This design was run with a modified .lib file in place of the original IHP SG13G2 PDK's. Gate delays, capacitances and power were changed (see the excerpt below), so these are not the results of the original IHP SG13G2. The PDK's .lef, .gds and wire RC files are unchanged.

--- config.mk ---
export PLATFORM = ihp-sg13g2
export DESIGN_NAME = mem_arbiter
export DESIGN_NICKNAME = d
export VERILOG_FILES = /design/src/rtl/mem_arbiter.sv
export SDC_FILE = /design/constraint.sdc
export NUM_CORES = 1
export LEC_CHECK = 0
export BUFFER_PORTS_ARGS = -buffer_cell sg13g2_buf_2
export CORE_ASPECT_RATIO = 0.75
export CORE_MARGIN = 25
export CORE_UTILIZATION = 45
export DETAILED_ROUTE_END_ITERATION = 12
export LIB_FILES = /design/modified/sg13g2_stdcell_typ_1p20V_25C.lib
export PLACE_DENSITY = 0.81
export SYNTH_ARGS = -nofsm -noshare
export SYNTH_HDL_FRONTEND = slang
export SYNTH_SLANG_ARGS = --single-unit
--- constraint.sdc ---
create_clock -name clk -period 1.4 [get_ports clk]
set_input_delay 0.28 -clock clk [delete_from_list [all_inputs] [get_ports clk]]
set_output_delay 0.28 -clock clk [all_outputs]
set_load 0.03 [all_outputs]
--- src/rtl/mem_arbiter.sv ---
// -----------------------------------------------------------------------------
// mem_arbiter
//
// Shares one byte-addressable data memory between three requesters:
//   port 0 = program loader, port 1 = core data, port 2 = instruction fetch.
// Fixed priority 0 > 1 > 2, no preemption. Each granted transaction runs
// through the memory's fixed read latency, or through its alignment check and
// done/error write handshake. It then returns exactly one registered, one-hot
// acknowledge.
//
// Ports (packed vectors: port n occupies slice n):
//   clk, rst          clock, synchronous active-high reset
//   req[3]            per-port request level
//   req_addr          3 x WORD_SIZE byte addresses
//   req_wdata         3 x WORD_SIZE write data
//   req_wsize[6]      3 x 2-bit write size, 0 = read (port 2 always reads)
//   ack[3]            one-hot, single-cycle acknowledge
//   rsp_rdata         read data, valid while ack != 0
//   rsp_err           error flag, valid while ack != 0
//   mem_address       memory byte address
//   mem_wdata         memory write data (MSB byte goes to d0)
//   mem_write[2]      memory write size strobe
//   mem_rdata         memory read data
//   mem_done          memory write complete
//   mem_error         memory alignment error
// -----------------------------------------------------------------------------
module mem_arbiter #(
  parameter int WORD_SIZE = 32,
  parameter int TIMEOUT   = 255
) (
  input  logic                     clk,
  input  logic                     rst,
  input  logic [2:0]               req,
  input  logic [3*WORD_SIZE-1:0]   req_addr,
  input  logic [3*WORD_SIZE-1:0]   req_wdata,
  input  logic [5:0]               req_wsize,
  output logic [2:0]               ack,
  output logic [WORD_SIZE-1:0]     rsp_rdata,
  output logic                     rsp_err,
  output logic [WORD_SIZE-1:0]     mem_address,
  output logic [WORD_SIZE-1:0]     mem_wdata,
  output logic [1:0]               mem_write,
  input  logic [WORD_SIZE-1:0]     mem_rdata,
  input  logic                     mem_done,
  input  logic                     mem_error
);

  localparam logic [7:0] TIMEOUT_CNT = 8'(TIMEOUT);

  typedef enum logic [2:0] {
    IDLE,
    RD_WAIT,
    RD_CAP,
    WR_CHK,
    WR_DRV,
    RESP
  } state_t;

  state_t state_reg, state_next;

  logic [WORD_SIZE-1:0] mem_address_reg;
  logic [WORD_SIZE-1:0] mem_wdata_reg;
  logic [1:0]           mem_write_reg;
  logic [WORD_SIZE-1:0] rsp_rdata_reg;
  logic                 rsp_err_reg;
  logic [2:0]           ack_reg;
  logic [1:0]           wsize_reg;
  logic [1:0]           port_reg;
  logic [7:0]           count_reg;

  // Per-port views of the packed request buses.
  logic [WORD_SIZE-1:0] port_addr  [3];
  logic [WORD_SIZE-1:0] port_wdata [3];
  logic [1:0]           port_wsize [3];

  genvar gi;
  generate
    for (gi = 0; gi < 3; gi++) begin : g_port
      assign port_addr[gi]  = req_addr[gi*WORD_SIZE +: WORD_SIZE];
      assign port_wdata[gi] = req_wdata[gi*WORD_SIZE +: WORD_SIZE];
      if (gi == 2) begin : g_fetch
        // Instruction fetch never writes; its size slice is ignored.
        assign port_wsize[gi] = 2'b00;
      end else begin : g_rw
        assign port_wsize[gi] = req_wsize[2*gi +: 2];
      end
    end
  endgenerate

  logic unused_fetch_wsize;
  assign unused_fetch_wsize = ^req_wsize[5:4];

  // Fixed-priority selection: lowest port index wins.
  logic                 grant_any;
  logic [1:0]           sel_idx;
  logic [WORD_SIZE-1:0] sel_addr;
  logic [WORD_SIZE-1:0] sel_wdata;
  logic [1:0]           sel_wsize;

  always_comb begin
    grant_any = |req;
    sel_idx   = 2'd0;
    sel_addr  = port_addr[0];
    sel_wdata = port_wdata[0];
    sel_wsize = port_wsize[0];
    if (req[0]) begin
      sel_idx   = 2'd0;
      sel_addr  = port_addr[0];
      sel_wdata = port_wdata[0];
      sel_wsize = port_wsize[0];
    end else if (req[1]) begin
      sel_idx   = 2'd1;
      sel_addr  = port_addr[1];
      sel_wdata = port_wdata[1];
      sel_wsize = port_wsize[1];
    end else if (req[2]) begin
      sel_idx   = 2'd2;
      sel_addr  = port_addr[2];
      sel_wdata = port_wdata[2];
      sel_wsize = port_wsize[2];
    end
  end

  // Next-state logic.
  always_comb begin
    state_next = state_reg;
    case (state_reg)
      IDLE: begin
        if (grant_any) begin
          state_next = (sel_wsize == 2'b00) ? RD_WAIT : WR_CHK;
        end
      end
      RD_WAIT: state_next = RD_CAP;
      RD_CAP:  state_next = RESP;
      WR_CHK:  state_next = mem_error ? RESP : WR_DRV;
      WR_DRV: begin
        // mem_done wins over the timeout when both happen together.
        if (mem_done || (count_reg == TIMEOUT_CNT)) begin
          state_next = RESP;
        end
      end
      RESP:    state_next = IDLE;
      default: state_next = IDLE;
    endcase
  end

  // State register and datapath.
  always_ff @(posedge clk) begin
    if (rst) begin
      state_reg       <= IDLE;
      mem_address_reg <= '0;
      mem_wdata_reg   <= '0;
      mem_write_reg   <= 2'b00;
      rsp_rdata_reg   <= '0;
      rsp_err_reg     <= 1'b0;
      ack_reg         <= 3'b000;
      wsize_reg       <= 2'b00;
      port_reg        <= 2'd0;
      count_reg       <= 8'd0;
    end else begin
      state_reg <= state_next;
      ack_reg   <= 3'b000;
      case (state_reg)
        IDLE: begin
          if (grant_any) begin
            mem_address_reg <= sel_addr;
            mem_wdata_reg   <= sel_wdata;
            wsize_reg       <= sel_wsize;
            port_reg        <= sel_idx;
          end
        end
        RD_WAIT: begin
          mem_write_reg <= 2'b00;
        end
        RD_CAP: begin
          rsp_rdata_reg <= mem_rdata;
          rsp_err_reg   <= mem_error;
        end
        WR_CHK: begin
          // Alignment is checked before any write strobe is raised, so a
          // misaligned write never reaches the memory.
          if (mem_error) begin
            rsp_err_reg <= 1'b1;
          end else begin
            mem_write_reg <= wsize_reg;
            count_reg     <= 8'd0;
          end
        end
        WR_DRV: begin
          count_reg <= count_reg + 8'd1;
          if (mem_done) begin
            mem_write_reg <= 2'b00;
            rsp_err_reg   <= 1'b0;
          end else if (count_reg == TIMEOUT_CNT) begin
            mem_write_reg <= 2'b00;
            rsp_err_reg   <= 1'b1;
          end
        end
        default: begin
        end
      endcase
      // Acknowledge is registered so it is high exactly during RESP.
      if (state_next == RESP) begin
        ack_reg <= 3'b001 << port_reg;
      end
    end
  end

  assign ack         = ack_reg;
  assign rsp_rdata   = rsp_rdata_reg;
  assign rsp_err     = rsp_err_reg;
  assign mem_address = mem_address_reg;
  assign mem_wdata   = mem_wdata_reg;
  assign mem_write   = mem_write_reg;

endmodule

--- ihp-sg13g2_excerpts/config.mk ---
# From ihp-sg13g2/config.mk (excerpt)
# A value set with ?= is a default, which the design's own settings replace.
export DONT_USE_CELLS += \
sg13g2_lgcp_1 \
sg13g2_sighold \
sg13g2_slgcp_1 \
sg13g2_dfrbp_2
export MIN_ROUTING_LAYER    ?= Metal2
export MAX_ROUTING_LAYER    ?= Metal5
--- ihp-sg13g2_excerpts/tech.lef ---
# From ihp-sg13g2/lef/sg13g2_tech.lef (excerpt)
LAYER Metal1
  TYPE ROUTING ;
  DIRECTION HORIZONTAL ;
  PITCH 0.42 ;
  WIDTH 0.16 ;
END Metal1
LAYER Metal2
  TYPE ROUTING ;
  DIRECTION VERTICAL ;
  PITCH 0.48 ;
  WIDTH 0.20 ;
END Metal2
LAYER Metal3
  TYPE ROUTING ;
  DIRECTION HORIZONTAL ;
  PITCH 0.42 ;
  WIDTH 0.20 ;
END Metal3
LAYER Metal4
  TYPE ROUTING ;
  DIRECTION VERTICAL ;
  PITCH 0.48 ;
  WIDTH 0.20 ;
END Metal4
LAYER Metal5
  TYPE ROUTING ;
  DIRECTION HORIZONTAL ;
  PITCH 0.42 ;
  WIDTH 0.20 ;
END Metal5
# From ihp-sg13g2/lef/sg13g2_stdcell.lef (excerpt)
SITE CoreSite
  CLASS CORE ;
  SIZE 0.48 BY 3.78 ;
END CoreSite
--- ihp-sg13g2_excerpts/setRC.tcl ---
# From ihp-sg13g2/setRC.tcl (excerpt)
# Resistance in kohm and capacitance in pF, per um of wire. Final timing uses extracted values instead.
set_layer_rc -layer Metal2 -resistance 2.53519E-03 -capacitance 1.69121E-04
set_layer_rc -layer Metal3 -resistance 1.54329E-03 -capacitance 1.82832E-04
set_layer_rc -layer Metal4 -resistance 6.31424E-04 -capacitance 1.66454E-04
set_layer_rc -layer Metal5 -resistance 6.84051E-04 -capacitance 8.57431E-05
set_wire_rc -signal -resistance 2.07259E-03 -capacitance 1.73072E-04
set_wire_rc -clock -resistance 2.48603E-03 -capacitance 1.44812E-04
--- ihp-sg13g2_excerpts/modified/cells.lib ---
/* modified .lib (not the original values) */
/* An excerpt, not the whole library; the values are the modified ones that the flow read. Cells:
   for some kinds of gate, the type with the most instances after synthesis (run 1). Some cells of
   the worst setup path after synthesis (run 1) are included. Some of that path's arcs have their
   delay table, with only the index points near the path's slews and loads. Of an arc's conditions,
   only those that set its delay on the path are kept. Further tables are examples, with their first
   few index points only. Other cells, attributes and tables are omitted. */
/* /design/modified/sg13g2_stdcell_typ_1p20V_25C.lib (modified) */
library (sg13g2_stdcell_typ_1p20V_25C) {
  delay_model : table_lookup;
  capacitive_load_unit (1,pf);
  leakage_power_unit : "1pW";
  time_unit : "1ns";
  voltage_unit : "1V";
  nom_voltage : 1.2;
  power_lut_template (POWER_7x7ds1) {
    variable_1 : input_transition_time;
    variable_2 : total_output_net_capacitance;
  }
  lu_table_template (TIMING_DELAY_7x7ds1) {
    variable_1 : input_net_transition;
    variable_2 : total_output_net_capacitance;
  }
  power_lut_template (passive_POWER_7x1ds1) {
    variable_1 : input_transition_time;
  }
  cell (sg13g2_a21oi_1) {
    area : 9.072;
    cell_leakage_power : 75.5548;
    pin (Y) {
      direction : "output";
      function : "!((A1*A2)+B1)";
      max_capacitance : 0.3;
      internal_power () {
        related_pin : "B1";
        rise_power (POWER_7x7ds1) {
          index_1 ("0.0186, 0.0966");
          index_2 ("0.001, 0.0234");
          values ( \
            "0.00242526, 0.00290915", \
            "0.00236097, 0.00264001" \
          );
        }
      }
    }
    pin (A1) {
      direction : "input";
      capacitance : 0.00250155;
    }
    pin (A2) {
      direction : "input";
      capacitance : 0.00253108;
    }
    pin (B1) {
      direction : "input";
      capacitance : 0.00238898;
    }
  }
  cell (sg13g2_a221oi_1) {
    area : 14.5152;
    pin (Y) {
      direction : "output";
      function : "!((A1*A2)+(B1*B2)+C1)";
      max_capacitance : 0.3;
      timing () {
        related_pin : "C1";
        timing_sense : negative_unate;
        timing_type : combinational;
        when : "(!A1 * !A2 * B1 * !B2)";
        cell_fall (TIMING_DELAY_7x7ds1) {
          index_1 ("0.0186, 0.0966, 0.174");
          index_2 ("0.001, 0.0234");
          values ( \
            "0.0150997, 0.0459955", \
            "0.0301477, 0.0739452", \
            "0.0382759, 0.0950082" \
          );
        }
      }
    }
    pin (A1) {
      direction : "input";
      capacitance : 0.00246224;
    }
    pin (A2) {
      direction : "input";
      capacitance : 0.00249205;
    }
    pin (B1) {
      direction : "input";
      capacitance : 0.00242736;
    }
    pin (B2) {
      direction : "input";
      capacitance : 0.00250709;
    }
    pin (C1) {
      direction : "input";
      capacitance : 0.0023704;
    }
  }
  cell (sg13g2_and3_1) {
    area : 12.7008;
    cell_leakage_power : 114.396;
    pin (X) {
      direction : "output";
      function : "(A*B*C)";
      max_capacitance : 0.3;
      timing () {
        related_pin : "A";
        timing_sense : positive_unate;
        timing_type : combinational;
        cell_rise (TIMING_DELAY_7x7ds1) {
          index_1 ("0.0186, 0.0966");
          index_2 ("0.001, 0.0234, 0.039");
          values ( \
            "0.0620313, 0.114201, 0.144535", \
            "0.083973, 0.136494, 0.167028" \
          );
        }
      }
    }
    pin (A) {
      direction : "input";
      capacitance : 0.00258643;
    }
    pin (B) {
      direction : "input";
      capacitance : 0.0025647;
    }
    pin (C) {
      direction : "input";
      capacitance : 0.00257293;
    }
  }
  cell (sg13g2_buf_1) {
    area : 7.2576;
    cell_leakage_power : 118.039;
    pin (X) {
      direction : "output";
      function : "A";
      max_capacitance : 0.3;
    }
    pin (A) {
      direction : "input";
      capacitance : 0.00160701;
    }
  }
  cell (sg13g2_buf_4) {
    area : 14.5152;
    pin (X) {
      direction : "output";
      function : "A";
      max_capacitance : 1.2;
      timing () {
        related_pin : "A";
        timing_sense : positive_unate;
        timing_type : combinational;
        cell_rise (TIMING_DELAY_7x7ds1) {
          index_1 ("0.0186, 0.0966, 0.174");
          index_2 ("0.001, 0.0936, 0.156");
          values ( \
            "0.0666109, 0.137684, 0.179064", \
            "0.105808, 0.177993, 0.219158", \
            "0.133545, 0.208054, 0.249061" \
          );
        }
      }
    }
    pin (A) {
      direction : "input";
      capacitance : 0.00262853;
    }
  }
  cell (sg13g2_buf_8) {
    area : 23.5872;
    pin (X) {
      direction : "output";
      function : "A";
      max_capacitance : 2.4;
      timing () {
        related_pin : "A";
        timing_sense : positive_unate;
        timing_type : combinational;
        cell_fall (TIMING_DELAY_7x7ds1) {
          index_1 ("0.0186, 0.0966");
          index_2 ("0.001, 0.1872, 0.312");
          values ( \
            "0.0592584, 0.120869, 0.154444", \
            "0.0941861, 0.156934, 0.190565" \
          );
        }
      }
    }
    pin (A) {
      direction : "input";
      capacitance : 0.0060817;
    }
  }
  cell (sg13g2_dfrbpq_1) {
    area : 48.9888;
    cell_leakage_power : 357.361;
    pin (Q) {
      direction : "output";
      function : "IQ";
      max_capacitance : 0.3;
      timing () {
        related_pin : "CLK";
        timing_sense : non_unate;
        timing_type : rising_edge;
        cell_rise (TIMING_DELAY_7x7ds1) {
          index_1 ("0.0186, 0.0966");
          index_2 ("0.001, 0.0234");
          values ( \
            "0.139118, 0.197185", \
            "0.172556, 0.231135" \
          );
        }
      }
    }
    pin (CLK) {
      direction : "input";
      capacitance : 0.00290816;
      internal_power () {
        rise_power (passive_POWER_7x1ds1) {
          index_1 ("0.0186, 0.0966");
          values ( \
            "0.00773276, 0.00746235" \
          );
        }
      }
    }
    pin (D) {
      direction : "input";
      capacitance : 0.0014906;
    }
    pin (RESET_B) {
      direction : "input";
      capacitance : 0.00534099;
    }
    ff (IQ,IQN) {
      clear : "RESET_B'";
      clocked_on : "CLK";
      next_state : "D";
    }
  }
  cell (sg13g2_inv_1) {
    area : 5.4432;
    cell_leakage_power : 40.322;
    pin (Y) {
      direction : "output";
      function : "!(A)";
      max_capacitance : 0.3;
      timing () {
        related_pin : "A";
        timing_sense : negative_unate;
        timing_type : combinational;
        cell_rise (TIMING_DELAY_7x7ds1) {
          index_1 ("0.0186, 0.0966");
          index_2 ("0.001, 0.0234");
          values ( \
            "0.0185082, 0.0764072", \
            "0.0358501, 0.114641" \
          );
        }
      }
    }
    pin (A) {
      direction : "input";
      capacitance : 0.00226529;
    }
  }
  cell (sg13g2_mux2_1) {
    area : 18.144;
    cell_leakage_power : 169.974;
    pin (X) {
      direction : "output";
      function : "(!S*A0)+(S*A1)";
      max_capacitance : 0.3;
      timing () {
        related_pin : "A0";
        timing_sense : positive_unate;
        timing_type : combinational;
        cell_rise (TIMING_DELAY_7x7ds1) {
          index_1 ("0.0186, 0.0966");
          index_2 ("0.001, 0.0234");
          values ( \
            "0.0489904, 0.092782", \
            "0.0710123, 0.11501" \
          );
        }
      }
    }
    pin (A0) {
      direction : "input";
      capacitance : 0.00228005;
    }
    pin (A1) {
      direction : "input";
      capacitance : 0.00236538;
    }
    pin (S) {
      direction : "input";
      capacitance : 0.00414125;
    }
  }
  cell (sg13g2_nand2_1) {
    area : 7.2576;
    cell_leakage_power : 90.9951;
    pin (Y) {
      direction : "output";
      function : "!(A*B)";
      max_capacitance : 0.3;
      timing () {
        related_pin : "A";
        timing_sense : negative_unate;
        timing_type : combinational;
        cell_rise (TIMING_DELAY_7x7ds1) {
          index_1 ("0.0186, 0.0966, 0.174");
          index_2 ("0.001, 0.0234");
          values ( \
            "0.0129493, 0.0495104", \
            "0.0249122, 0.0738224", \
            "0.0308822, 0.0930856" \
          );
        }
      }
      internal_power () {
        related_pin : "B";
        rise_power (POWER_7x7ds1) {
          index_1 ("0.0186, 0.0966, 0.174");
          index_2 ("0.001, 0.0234");
          values ( \
            "0.00157288, 0.00169185", \
            "0.00144987, 0.00158208", \
            "0.00154368, 0.00153236" \
          );
        }
      }
    }
    pin (A) {
      direction : "input";
      capacitance : 0.00245304;
    }
    pin (B) {
      direction : "input";
      capacitance : 0.0025314;
    }
  }
  cell (sg13g2_nor3_1) {
    area : 9.072;
    cell_leakage_power : 61.8047;
    pin (Y) {
      direction : "output";
      function : "!(A+B+C)";
      max_capacitance : 0.3;
      timing () {
        related_pin : "C";
        timing_sense : negative_unate;
        timing_type : combinational;
        cell_rise (TIMING_DELAY_7x7ds1) {
          index_1 ("0.0186, 0.0966, 0.174");
          index_2 ("0.001, 0.0234");
          values ( \
            "0.0401281, 0.186809", \
            "0.0583474, 0.208284", \
            "0.0703703, 0.230422" \
          );
        }
      }
    }
    pin (A) {
      direction : "input";
      capacitance : 0.00328197;
    }
    pin (B) {
      direction : "input";
      capacitance : 0.00329426;
    }
    pin (C) {
      direction : "input";
      capacitance : 0.00315965;
    }
  }
  cell (sg13g2_o21ai_1) {
    area : 9.072;
    cell_leakage_power : 146.902;
    pin (Y) {
      direction : "output";
      function : "!((A1+A2)*B1)";
      max_capacitance : 0.3;
      timing () {
        related_pin : "A2";
        timing_sense : negative_unate;
        timing_type : combinational;
        cell_rise (TIMING_DELAY_7x7ds1) {
          index_1 ("0.0186, 0.0966, 0.174");
          index_2 ("0.001, 0.0234");
          values ( \
            "0.046787, 0.173091", \
            "0.0703179, 0.201594", \
            "0.0868336, 0.229436" \
          );
        }
      }
    }
    pin (A1) {
      direction : "input";
      capacitance : 0.0030344;
    }
    pin (A2) {
      direction : "input";
      capacitance : 0.00300654;
    }
    pin (B1) {
      direction : "input";
      capacitance : 0.00288867;
    }
  }
  cell (sg13g2_or2_1) {
    area : 9.072;
    pin (X) {
      direction : "output";
      function : "(A+B)";
      max_capacitance : 0.3;
      timing () {
        related_pin : "A";
        timing_sense : positive_unate;
        timing_type : combinational;
        cell_fall (TIMING_DELAY_7x7ds1) {
          index_1 ("0.0186, 0.0966");
          index_2 ("0.001, 0.0234");
          values ( \
            "0.0760372, 0.129048", \
            "0.100112, 0.153798" \
          );
        }
      }
    }
    pin (A) {
      direction : "input";
      capacitance : 0.001975;
    }
    pin (B) {
      direction : "input";
      capacitance : 0.0018377;
    }
  }
  cell (sg13g2_or4_1) {
    area : 14.5152;
    cell_leakage_power : 71.9832;
    pin (X) {
      direction : "output";
      function : "(A+B+C+D)";
      max_capacitance : 0.3;
    }
    pin (A) {
      direction : "input";
      capacitance : 0.00207028;
    }
    pin (B) {
      direction : "input";
      capacitance : 0.00199772;
    }
    pin (C) {
      direction : "input";
      capacitance : 0.00197151;
    }
    pin (D) {
      direction : "input";
      capacitance : 0.00190583;
    }
  }
  cell (sg13g2_tiehi) {
    area : 7.2576;
    cell_leakage_power : 55.1628;
    pin (L_HI) {
      direction : "output";
      function : "1";
    }
  }
  cell (sg13g2_xnor2_1) {
    area : 14.5152;
    cell_leakage_power : 198.662;
    pin (Y) {
      direction : "output";
      function : "!(A^B)";
      max_capacitance : 0.3;
      timing () {
        related_pin : "A";
        timing_sense : non_unate;
        timing_type : combinational;
        cell_rise (TIMING_DELAY_7x7ds1) {
          index_1 ("0.0186, 0.0966, 0.174");
          index_2 ("0.001, 0.0234, 0.039");
          values ( \
            "0.0380773, 0.13049, 0.193443", \
            "0.0573565, 0.153008, 0.216215", \
            "0.069333, 0.172457, 0.23621" \
          );
        }
      }
    }
    pin (A) {
      direction : "input";
      capacitance : 0.004385;
    }
    pin (B) {
      direction : "input";
      capacitance : 0.00396888;
    }
  }
}
Results with the modified .lib:
Word level (Yosys, flattened, before mapping). Cells that the tools add are included.

Register bits after elaboration: 117. Input bits: 237. Output and inout port bits: 102.

Add/subtract/negate cells: 1. Equality and inequality tests: 9. Shift operators: 1. Mux-type cells: 27. Bitwise logic cells: 1. Reductions and logical operators: 12.

Operators by type and width (count): 2-to-1 mux 32 bit (6); 2-to-1 mux 2 bit (10); one-hot mux 8 bit (2 select lines) (1); one-hot mux 3 bit (5 select lines) (1); adder 8 x 1 -> 8 bit (second input constant) (1); equality test 8 bit (second input constant) (1); 2-to-1 mux 8 bit (1); equality test 3 x 2 -> 1 bit (second input constant) (2); equality test 3 bit (second input constant) (2); 2-to-1 mux 3 bit (2); one-hot mux 2 bit (3 select lines) (1); AND reduction 3 bit (2); nonzero test 3 bit (2); 2-to-1 mux 1 bit (4); != test 2 bit (second input constant) (2); AND reduction 2 bit (2); equality test 3 x 1 -> 1 bit (second input constant) (1); zero test 3 bit (1); != test 3 bit (second input constant) (1); one-hot mux 1 bit (3 select lines) (1); OR reduction 3 bit (1); left shift 1 x 2 -> 3 bit (first input constant) (1); zero test 2 bit (1); nonzero test 2 bit (1); other kinds (3) (3).

Depth between registers and ports, before layout. Gate-level depths: netlist (run 1).

Depth in word-level cells: 10. Mapped depth: 8. Mapped depth without buffers: 4.

Least setup slack after synthesis (run 1). Ideal clock, no wire load.

Kind: input port to flip-flop. Start point: input req[1]. End point: register wsize_reg[0]. Library setup time: 0.110 ns. Data arrival time: 0.743 ns. Data required time: 1.290 ns. Setup slack: 0.546 ns. Cell stages on the path: 7. Path buffers: 3. Path through: buf_8 > or2_1 > o21ai_1 > buf_4 > buf_4 > a221oi_1 > nor3_1.

Cells in the longest elaborated chain, start to end: 2. Elaborated cells on any way between the ends: 4. Classes of those cells: 2 x mux; 2 x reduce/logical.

Ends and longest elaborated chain: from (decl) (line 33) `input logic [2:0] req,`; OR reduction 3 bit or 2-to-1 mux 2 bit (tied branches) (line 101, 111); AND reduction 2 bit (no source line) or 2-to-1 mux 2 bit (tied branches); to (signal assigned) (line 168) `wsize_reg <= sel_wsize;`; to (decl) (line 67) `logic [1:0] wsize_reg;`.

Several ways; a longest one is shown, not always the timed one. A chain may end at the register's enable or synchronous reset.

Final worst setup path (run 1).
Start point: register state_reg[2]. End point: register rsp_rdata_reg[24] (netlist: rsp_rdata[24]).

Cells in the longest elaborated chain, start to end: 1.

Ends and longest elaborated chain: from (decl) (line 59) `state_t state_reg, state_next;`; from (signal assigned) (line 161) `state_reg <= state_next;`; equality test 3 x 2 -> 1 bit (line 163) `case (state_reg)`; to (signal assigned) (line 176) `rsp_rdata_reg <= mem_rdata;`; to (decl) (line 64) `logic [WORD_SIZE-1:0] rsp_rdata_reg;`.

Every way passes these cells.

The excerpt's cells in the synthesized netlist (run 1).
Instances and area: a21oi_1 (count 142, area of all instances 1288.2 µm²); dfrbpq_1 (count 117, area of all instances 5731.7 µm²); nand2_1 (count 89, area of all instances 645.9 µm²); o21ai_1 (count 63, area of all instances 571.5 µm²); a221oi_1 (count 57, area of all instances 827.4 µm²); buf_1 (count 56, area of all instances 406.4 µm²); inv_1 (count 16, area of all instances 87.1 µm²); buf_4 (count 12, area of all instances 174.2 µm²); buf_8 (count 9, area of all instances 212.3 µm²); nor3_1 (count 9, area of all instances 81.6 µm²); and3_1 (count 3, area of all instances 38.1 µm²); or4_1 (count 2, area of all instances 29.0 µm²); or2_1 (count 2, area of all instances 18.1 µm²); mux2_1 (count 1, area of all instances 18.1 µm²); xnor2_1 (count 1, area of all instances 14.5 µm²); tiehi (count 1, area of all instances 7.3 µm²); types not in the excerpt (18) (count 205, area of all instances 2316.4 µm²); all cells (count 785, area of all instances 12468.0 µm²).

Cell delays on the worst setup path before layout (run 1). Ideal clock, no wire load.

Kind: input port to flip-flop. Input arrival: 0.2800 ns.

Arcs: buf_8 (pins A -> X, transitions fall -> fall, slew at the input 0.0000 ns, load 0.0225 pF, cell delay 0.0580 ns); or2_1 (pins A -> X, transitions fall -> fall, slew at the input 0.0220 ns, load 0.0053 pF, cell delay 0.0873 ns); o21ai_1 (pins A2 -> Y, transitions fall -> rise, slew at the input 0.0286 ns, load 0.0027 pF, cell delay 0.0596 ns); buf_4 (pins A -> X, transitions rise -> rise, slew at the input 0.0524 ns, load 0.0164 pF, cell delay 0.0955 ns); buf_4 (pins A -> X, transitions rise -> rise, slew at the input 0.0330 ns, load 0.0238 pF, cell delay 0.0914 ns); a221oi_1 (pins C1 -> Y, transitions rise -> fall, slew at the input 0.0388 ns, load 0.0031 pF, cell delay 0.0222 ns); nor3_1 (pins C -> Y, transitions fall -> rise, slew at the input 0.0444 ns, load 0.0015 pF, cell delay 0.0493 ns).

Data arrival time: 0.7433 ns. Data required time: 1.2895 ns. Setup slack: 0.5462 ns.

Results with the modified .lib:
==> metrics.csv, run 1 <==
metric;value;unit
clock-sinks;117;
start_util;46.5;%
avgSynthCellArea;15.9;µm²
violations;max-fanout violations;
power;0.0124;W
reg2reg_from;state_reg[2]$_SDFF_PP0_;
clk_pin_slew;0.02;ns
yosysSeqAreaShare;46.0;%
die_w;242;µm
leakage;637;nW
synth_compound_area_share;26.4;%
synth.area.mux_share;0.146;%
synthCells;785;
cts_setup_buffers;0;
n_antenna_cell;0;
worst_slew_pin_slew;0.252;ns
worstHoldPathType;in -> reg;
finalCriticalPeriod;1.03;ns
grt_pass1_vias;7862;
crit_required;1.59;ns
track_usage;10.8;%
grt_overflow;0;
synth_largest_area_cell;dfrbpq_1;
io_buffers;336;
clk_path_buf_depth;3;
netlist.area_leader.share;46.0;%
crit_type;reg -> reg;
cts_made_buffers;49;
r2r_end;rsp_rdata[24]$_SDFFE_PP0P_;
die_h;194;µm
htreeDepth;5;
pwr_density_cell;689;nW/µm²
period_share;73.8;%
clkLatencyLatePin;0.30;ns
cp_num_buf_inv;3;
maxCapViolations;0;
max_freq;968;MHz
nWellTaps;0;
finalHoldViolCount;0;
holdCritStartpoint;mem_rdata[27];
antenna_left;0;
cp-start-kind;register;
gp_congestion;0.615;
ys_ff_latch;117;
firstDrtPassIters;5;
grt_pass1_wl;57200;µm
cts_resized;0;
rsz0062_at_grt;false;
fp.coreArea;26800;µm²
grt_max_degree;17;
vias;7683;
critPathTopFamily;buffers and inverters;
rows;37;
relSlewSlack;89.9;%
whs_path_depth;3;
nNetsFinal;1562;
worstPathArrival;1.22;ns
rrSetupSlack;0.37;ns
status;finished, violations left;
cpPeakStageDelay;0.17;ns
ys_warn_count;1;
peakVddDrop;11.7;mV
wire_per_inst;29.4;µm
synthToLayoutAreaGrowth;44.2;%
synth.distinct_cells;34;
synth.area.top_cells;dfrbpq_1, a21oi_1, a221oi_1, nand2_1, nand3b_1;
synth-xor-area-share;0.116;%
reg2reg_depth;7;
skew;0.00335;ns
dp_hpwl;32500;µm
drc;0;
vias_per_cell;5.76;
crit_chain;buf_1, nand2b_1, nor2_1, buf_1, buf_1, nand2_1, a21oi_1;
synth_comb_area_leader;compound AO/OA/AOI/OAI gates;
drive_gt1_share;31.9;%
cts_root_buf;buf_8;
dr.first_iter.drc_count;508;
die_area;47000;µm²
min_to;rsp_rdata[27]$_SDFFE_PP0P_;
drv_fanout;1;
cp-end-kind;register;
cts_tree;done;
crit_path_frequent_cell;buf_1;
wirelength;39300;µm
crit_fanout;8;
synth-simple-area-share;18.8;%
crit_path_top_delay_cell;dfrbpq_1;
num_io_pins;339;
synth_area;12500;µm²
drv_slew;0;
cts_hold_buf;0;
final.setup.tns;0;ns
holdWs;0.108;ns
setup_viol;0;
antenna_found_initial;0;
-- cell usage after synthesis (all sizes together) --
cell and count:
a21oi 157, dfrbpq 117, nand2 89, buf 88, o21ai 63, nand2b 59
a221oi 57, nand3b 50, a21o 17, a22oi 16, inv 16, nor2 11
nor3 9, nand3 7, nor2b 6, nor4 6, and3 3, nand4 3
or2 2, or3 2, or4 2, and2 1, and4 1, mux2 1
tiehi 1, xnor2 1
-- layout make-up --
type | count | area, µm²
Clock buffer | 60 | 1660
Fill cell | 1340 | 8800
Inverter | 16 | 87.1
Multi-Input combinational cell | 563 | 5680
Sequential cell | 117 | 5730
Tie cell | 117 | 849
Timing Repair Buffer | 461 | 3970
-- power by group --
group / switching [W] / total (W) / internal [W]
Sequential: 0.000229 / 0.00412 / 0.00389
Combinational: 0.00208 / 0.00333 / 0.00125
Clock: 0.00121 / 0.00493 / 0.00372
Total: 0.00352 / 0.0124 / 0.00886
-- how the worst max path moves through the flow --
| stage | from | endpoint | slack (ns) | depth (start not counted) |
|---|---|---|---|---|
| after floorplan | req[1] | wsize_reg[0]$_SDFFE_PP0P_ | 0.55 | 7 |
| after global placement | req[0] | mem_address[17]$_SDFFE_PP0P_ | 0.24 | 8 |
| after detailed placement | req[0] | mem_address[17]$_SDFFE_PP0P_ | 0.20 | 8 |
| after CTS | state_reg[2]$_SDFF_PP0_ | rsp_rdata[24]$_SDFFE_PP0P_ | 0.37 | 7 |
| after global routing | state_reg[2]$_SDFF_PP0_ | rsp_rdata[23]$_SDFFE_PP0P_ | 0.25 | 7 |
| final | state_reg[2]$_SDFF_PP0_ | rsp_rdata[24]$_SDFFE_PP0P_ | 0.37 | 7 |
-- logic make-up (layout without fill, tap and decap cells) --
logic type             count (synthesis)  in the layout
flip-flops                           117            117
buffers and inverters                104            537
AND/OR/NAND/NOR                      251            251
other                                  1            117
multiplexers                           1              1
AO/OA/AOI/OAI                        310            310
XOR/XNOR                               1              1
-- worst min-delay path, cell delays in order --
cell and delay (ns):
buf_2 0.05, nand2_1 0.02, a21oi_1 0.02
-- metal layers --
metal | GRT usage, % | vias up | routed length (µm) | share of wire (%)
Metal2 | 27.5 | 3519 | 20700 | 53
Metal3 | 16.7 | 263 | 16900 | 43
Metal5 | 0 | - | 0 | 0
Metal4 | 0.407 | 0 | 1680 | 4.3
Metal1 | - | 3901 | - | -
-- cell usage in the layout (no fill, tap or decap), types with 3 or more instances in the layout --
cell type	Yosys	final
buf_4	12	11
a21o_1	17	17
nor3_1	9	9
nand4_1	3	3
and3_1	3	3
nand3_1	7	7
o21ai_1	63	63
a21oi_2	15	15
inv_1	16	16
a221oi_1	57	57
a21oi_1	142	142
nor4_1	5	5
nand2_1	89	89
buf_16	2	16
nor2_1	9	9
tiehi	1	117
nand2b_1	59	59
nand3b_1	50	50
buf_8	9	33
nor2b_1	5	5
buf_1	56	115
dfrbpq_1	117	117
buf_2	9	346
a22oi_1	16	16
-- per-stage QoR --
stage / util (%) / area (µm²) / instances / worst slack [ns]
global route: 67.1 / 18000 / 1334 / 0.246
floorplan: - / 13300 / 901 / 0.546
global placement: 60.9 / 16300 / 1274 / 0.241
CTS: 67.1 / 18000 / 1334 / 0.373
detailed placement: 60.9 / 16300 / 1274 / 0.201
finish: 67.1 / 18000 / 1334 / 0.367
Note: power is estimated with default switching activity, not from simulation.
==> run 2, diff against run 1 <==
Settings changed: PLACE_DENSITY 0.81 to 0.84.
Clock period 1.4 ns to 0.95 ns, I/O delays scaled along.
Results with the modified .lib:
==> run 2 against run 1 <==
  * The run still ends with max-fanout violations unresolved
  * Total power up 50%
  * Maximum frequency up 16%
  * Clock skew rose by 0.0020 ns
  * Wire length is 4.3% higher
  * Non-clock buffer count is 52 higher
  * Count of clock-buffer cells in the layout unchanged
  * Via count rose by 3.3%
  * Final area up 4.2%
  * Hold slack worse by 0.085 ns
  * Sequential power grew 48%
  * Final cell count rose by 3.9%
  * First-iteration DRC count rose by 12%
  * Largest cell class unchanged
==> metrics.csv, run 2 (synthesis gave the netlist of run 1 again) <==
metric;value;unit;change
drv_fanout;1;;unchanged
reg2reg_from;state_reg[1]$_SDFF_PP0_;;
r2r_end;rsp_rdata[15]$_SDFFE_PP0P_;;
rsz0062_at_grt;true;;
drc;0;;unchanged
clock-sinks;117;;unchanged
rows;37;;unchanged
nWellTaps;0;;unchanged
cts_tree;done;;
crit_path_top_delay_cell;dfrbpq_1;;
grt_overflow;0;;unchanged
fp.coreArea;26800;µm²;unchanged
final_common_cell;buf_2;;
finalHoldViolCount;0;;unchanged
nNetsFinal;1614;;+3.3%
firstDrtPassIters;4;;-1
max_freq;1130;MHz;+16%
crit_type;reg -> reg;;
final_cell_area;18700;µm²;+4.2%
worstHoldPathType;in -> reg;;
antenna_found_initial;0;;unchanged
n_antenna_cell;0;;unchanged
die_h;194;µm;unchanged
crit_required;1.13;ns;-0.46 ns
vias_per_cell;5.73;;-0.59%
skew;0.00538;ns;+0.00203 ns
pwr_density_cell;993;nW/µm²;+44%
drv_slew;0;;unchanged
most-common-layout-cells;buf_2, a21oi_1, dfrbpq_1, tiehi, buf_1;;
maxCapViolations;0;;unchanged
wirelength;41000;µm;+4.3%
wl_metal4;1730;µm;+2.9%
num_io_pins;339;;unchanged
dr_wl_metal3;17000;µm;+0.55%
post-route-util;69.9;%;+2.8 points
relSlewSlack;91.6;%;+1.7 points
violations;max-fanout violations;;
die_w;242;µm;unchanged
crit_chain;buf_2, nand2b_1, nor2_2, buf_4, buf_1, nand2_1, a21oi_1;;
leakage;603;nW;-5.3%
finalCriticalPeriod;0.887;ns;-0.146 ns
reg2reg_depth;7;;unchanged
wire_per_inst;29.6;µm;+0.39%
placed_cells;1297;;+1.8%
setup_viol;0;;unchanged
gp_congestion;0.621;;+0.99%
rrSetupSlack;0.06;ns;-0.30 ns
grt_max_degree;17;;unchanged
clkLatencyLatePin;0.30;ns;about the same
layoutNonFillerInstCount;1386;;+3.9%
synthToLayoutAreaGrowth;50.2;%;
clk_path_buf_depth;3;;unchanged
antenna_left;0;;unchanged
place_area;16600;µm²;+1.4%
cts_made_buffers;49;;unchanged
status;finished, violations left;;
track_usage;11.0;%;+0.22 points
cp-end-kind;register;;
drive_gt1_share;34.1;%;+2.2 points
crit_end;rsp_rdata[15]$_SDFFE_PP0P_;;
worstPathArrival;1.07;ns;-0.15 ns
worst_slew_pin_slew;0.210;ns;-0.0424 ns
cp-start-kind;register;;
dp_hpwl;32900;µm;+1.4%
grt_pass1_vias;7917;;+0.70%
cpPeakStageDelay;0.15;ns;-0.02 ns
vias;7935;;+3.3%
cts_root_buf;buf_8;;
period_share;93.4;%;+20 points
grt_pass1_wl;58300;µm;+1.8%
die_area;47000;µm²;unchanged
crit_fanout;8;;unchanged
drt-metal2-wl;22300;µm;+7.5%
io_buffers;336;;unchanged
dr.first_iter.drc_count;570;;+12%
peakVddDrop;23.9;mV;+100%
power;0.0186;W;+50%
htreeDepth;5;;unchanged
clk_pin_slew;0.02;ns;about the same
crit_path_start;state_reg[1]$_SDFF_PP0_;;
start_util;46.5;%;unchanged
run 2: cell count changes in the layout (fill, tap and decap cells not counted), moves of 2 or more:
cell	previous run	this run
buf_1	115	96
buf_8	33	35
buf_2	346	387
dlygate4sd3_1	0	27
run 2: critical path, delay by kind of cell (launching register included):
| kind | cells | cell delay [ns] |
|---|---|---|
| buffers and inverters | 3 | 0.36 |
| AND/OR/NAND/NOR | 3 | 0.21 |
| flip-flops | 1 | 0.15 |
| AO/OA/AOI/OAI | 1 | 0.05 |
run 2: how the worst min path moves through the flow:
stage,startpoint,slack [ns],cells past startpoint,end
2_1_floorplan,wsize_reg[0]$_SDFFE_PP0P_,0.22,2,mem_write[0]$_SDFFE_PP0P_
3_3_place_gp,rsp_rdata[3]$_SDFFE_PP0P_,0.22,2,rsp_rdata[3]$_SDFFE_PP0P_
3_5_place_dp,rsp_rdata[19]$_SDFFE_PP0P_,0.22,2,rsp_rdata[19]$_SDFFE_PP0P_
4_1_cts,mem_rdata[0],0.0001,3,rsp_rdata[0]$_SDFFE_PP0P_
5_1_grt,req_wdata[44],0.001,3,mem_wdata[12]$_SDFFE_PP0P_
6_report,mem_rdata[21],0.02,3,rsp_rdata[21]$_SDFFE_PP0P_
run 2: layout make-up:
type,count,area (µm²)
Tie cell,117,849
Timing Repair Buffer,513,4710
Multi-Input combinational cell,563,5690
Sequential cell,117,5730
Inverter,16,87.1
Clock buffer,60,1660
Fill cell,1328,8050
run 2: repair_timing:
action / CTS / global route
gates resized for setup: 0 / 13
hold endpoints to repair: 7 / 20
pin swaps: 1 / 0
setup buffers: 2 / 0
endpoints found under the setup margin: 1 / 58
hold buffers: 7 / 20
run 2: stage by stage:
stage	setup WS, ns	TNS, ns	hold WS [ns]
6_report	0.0629	0	0.0234
5_1_grt	-0.00927	-0.0128	0.00141
4_1_cts	0.0219	0	0.000117
3_5_place_dp	-0.0300	-0.127	0.220
3_3_place_gp	-0.00855	-0.0104	0.218
2_1_floorplan	0.163	0	0.215
run 2: power by group:
group          switching, W  internal [W]
logic               0.00316       0.00210
registers          0.000350       0.00574
clock network       0.00177       0.00548
total               0.00528        0.0133
run 2: routing by layer:
metal | track usage [%] | share of wire [%]
Metal4 | 0.634 | 4.2
Metal5 | 0 | 0
Metal2 | 28.4 | 54
Metal3 | 16.6 | 41
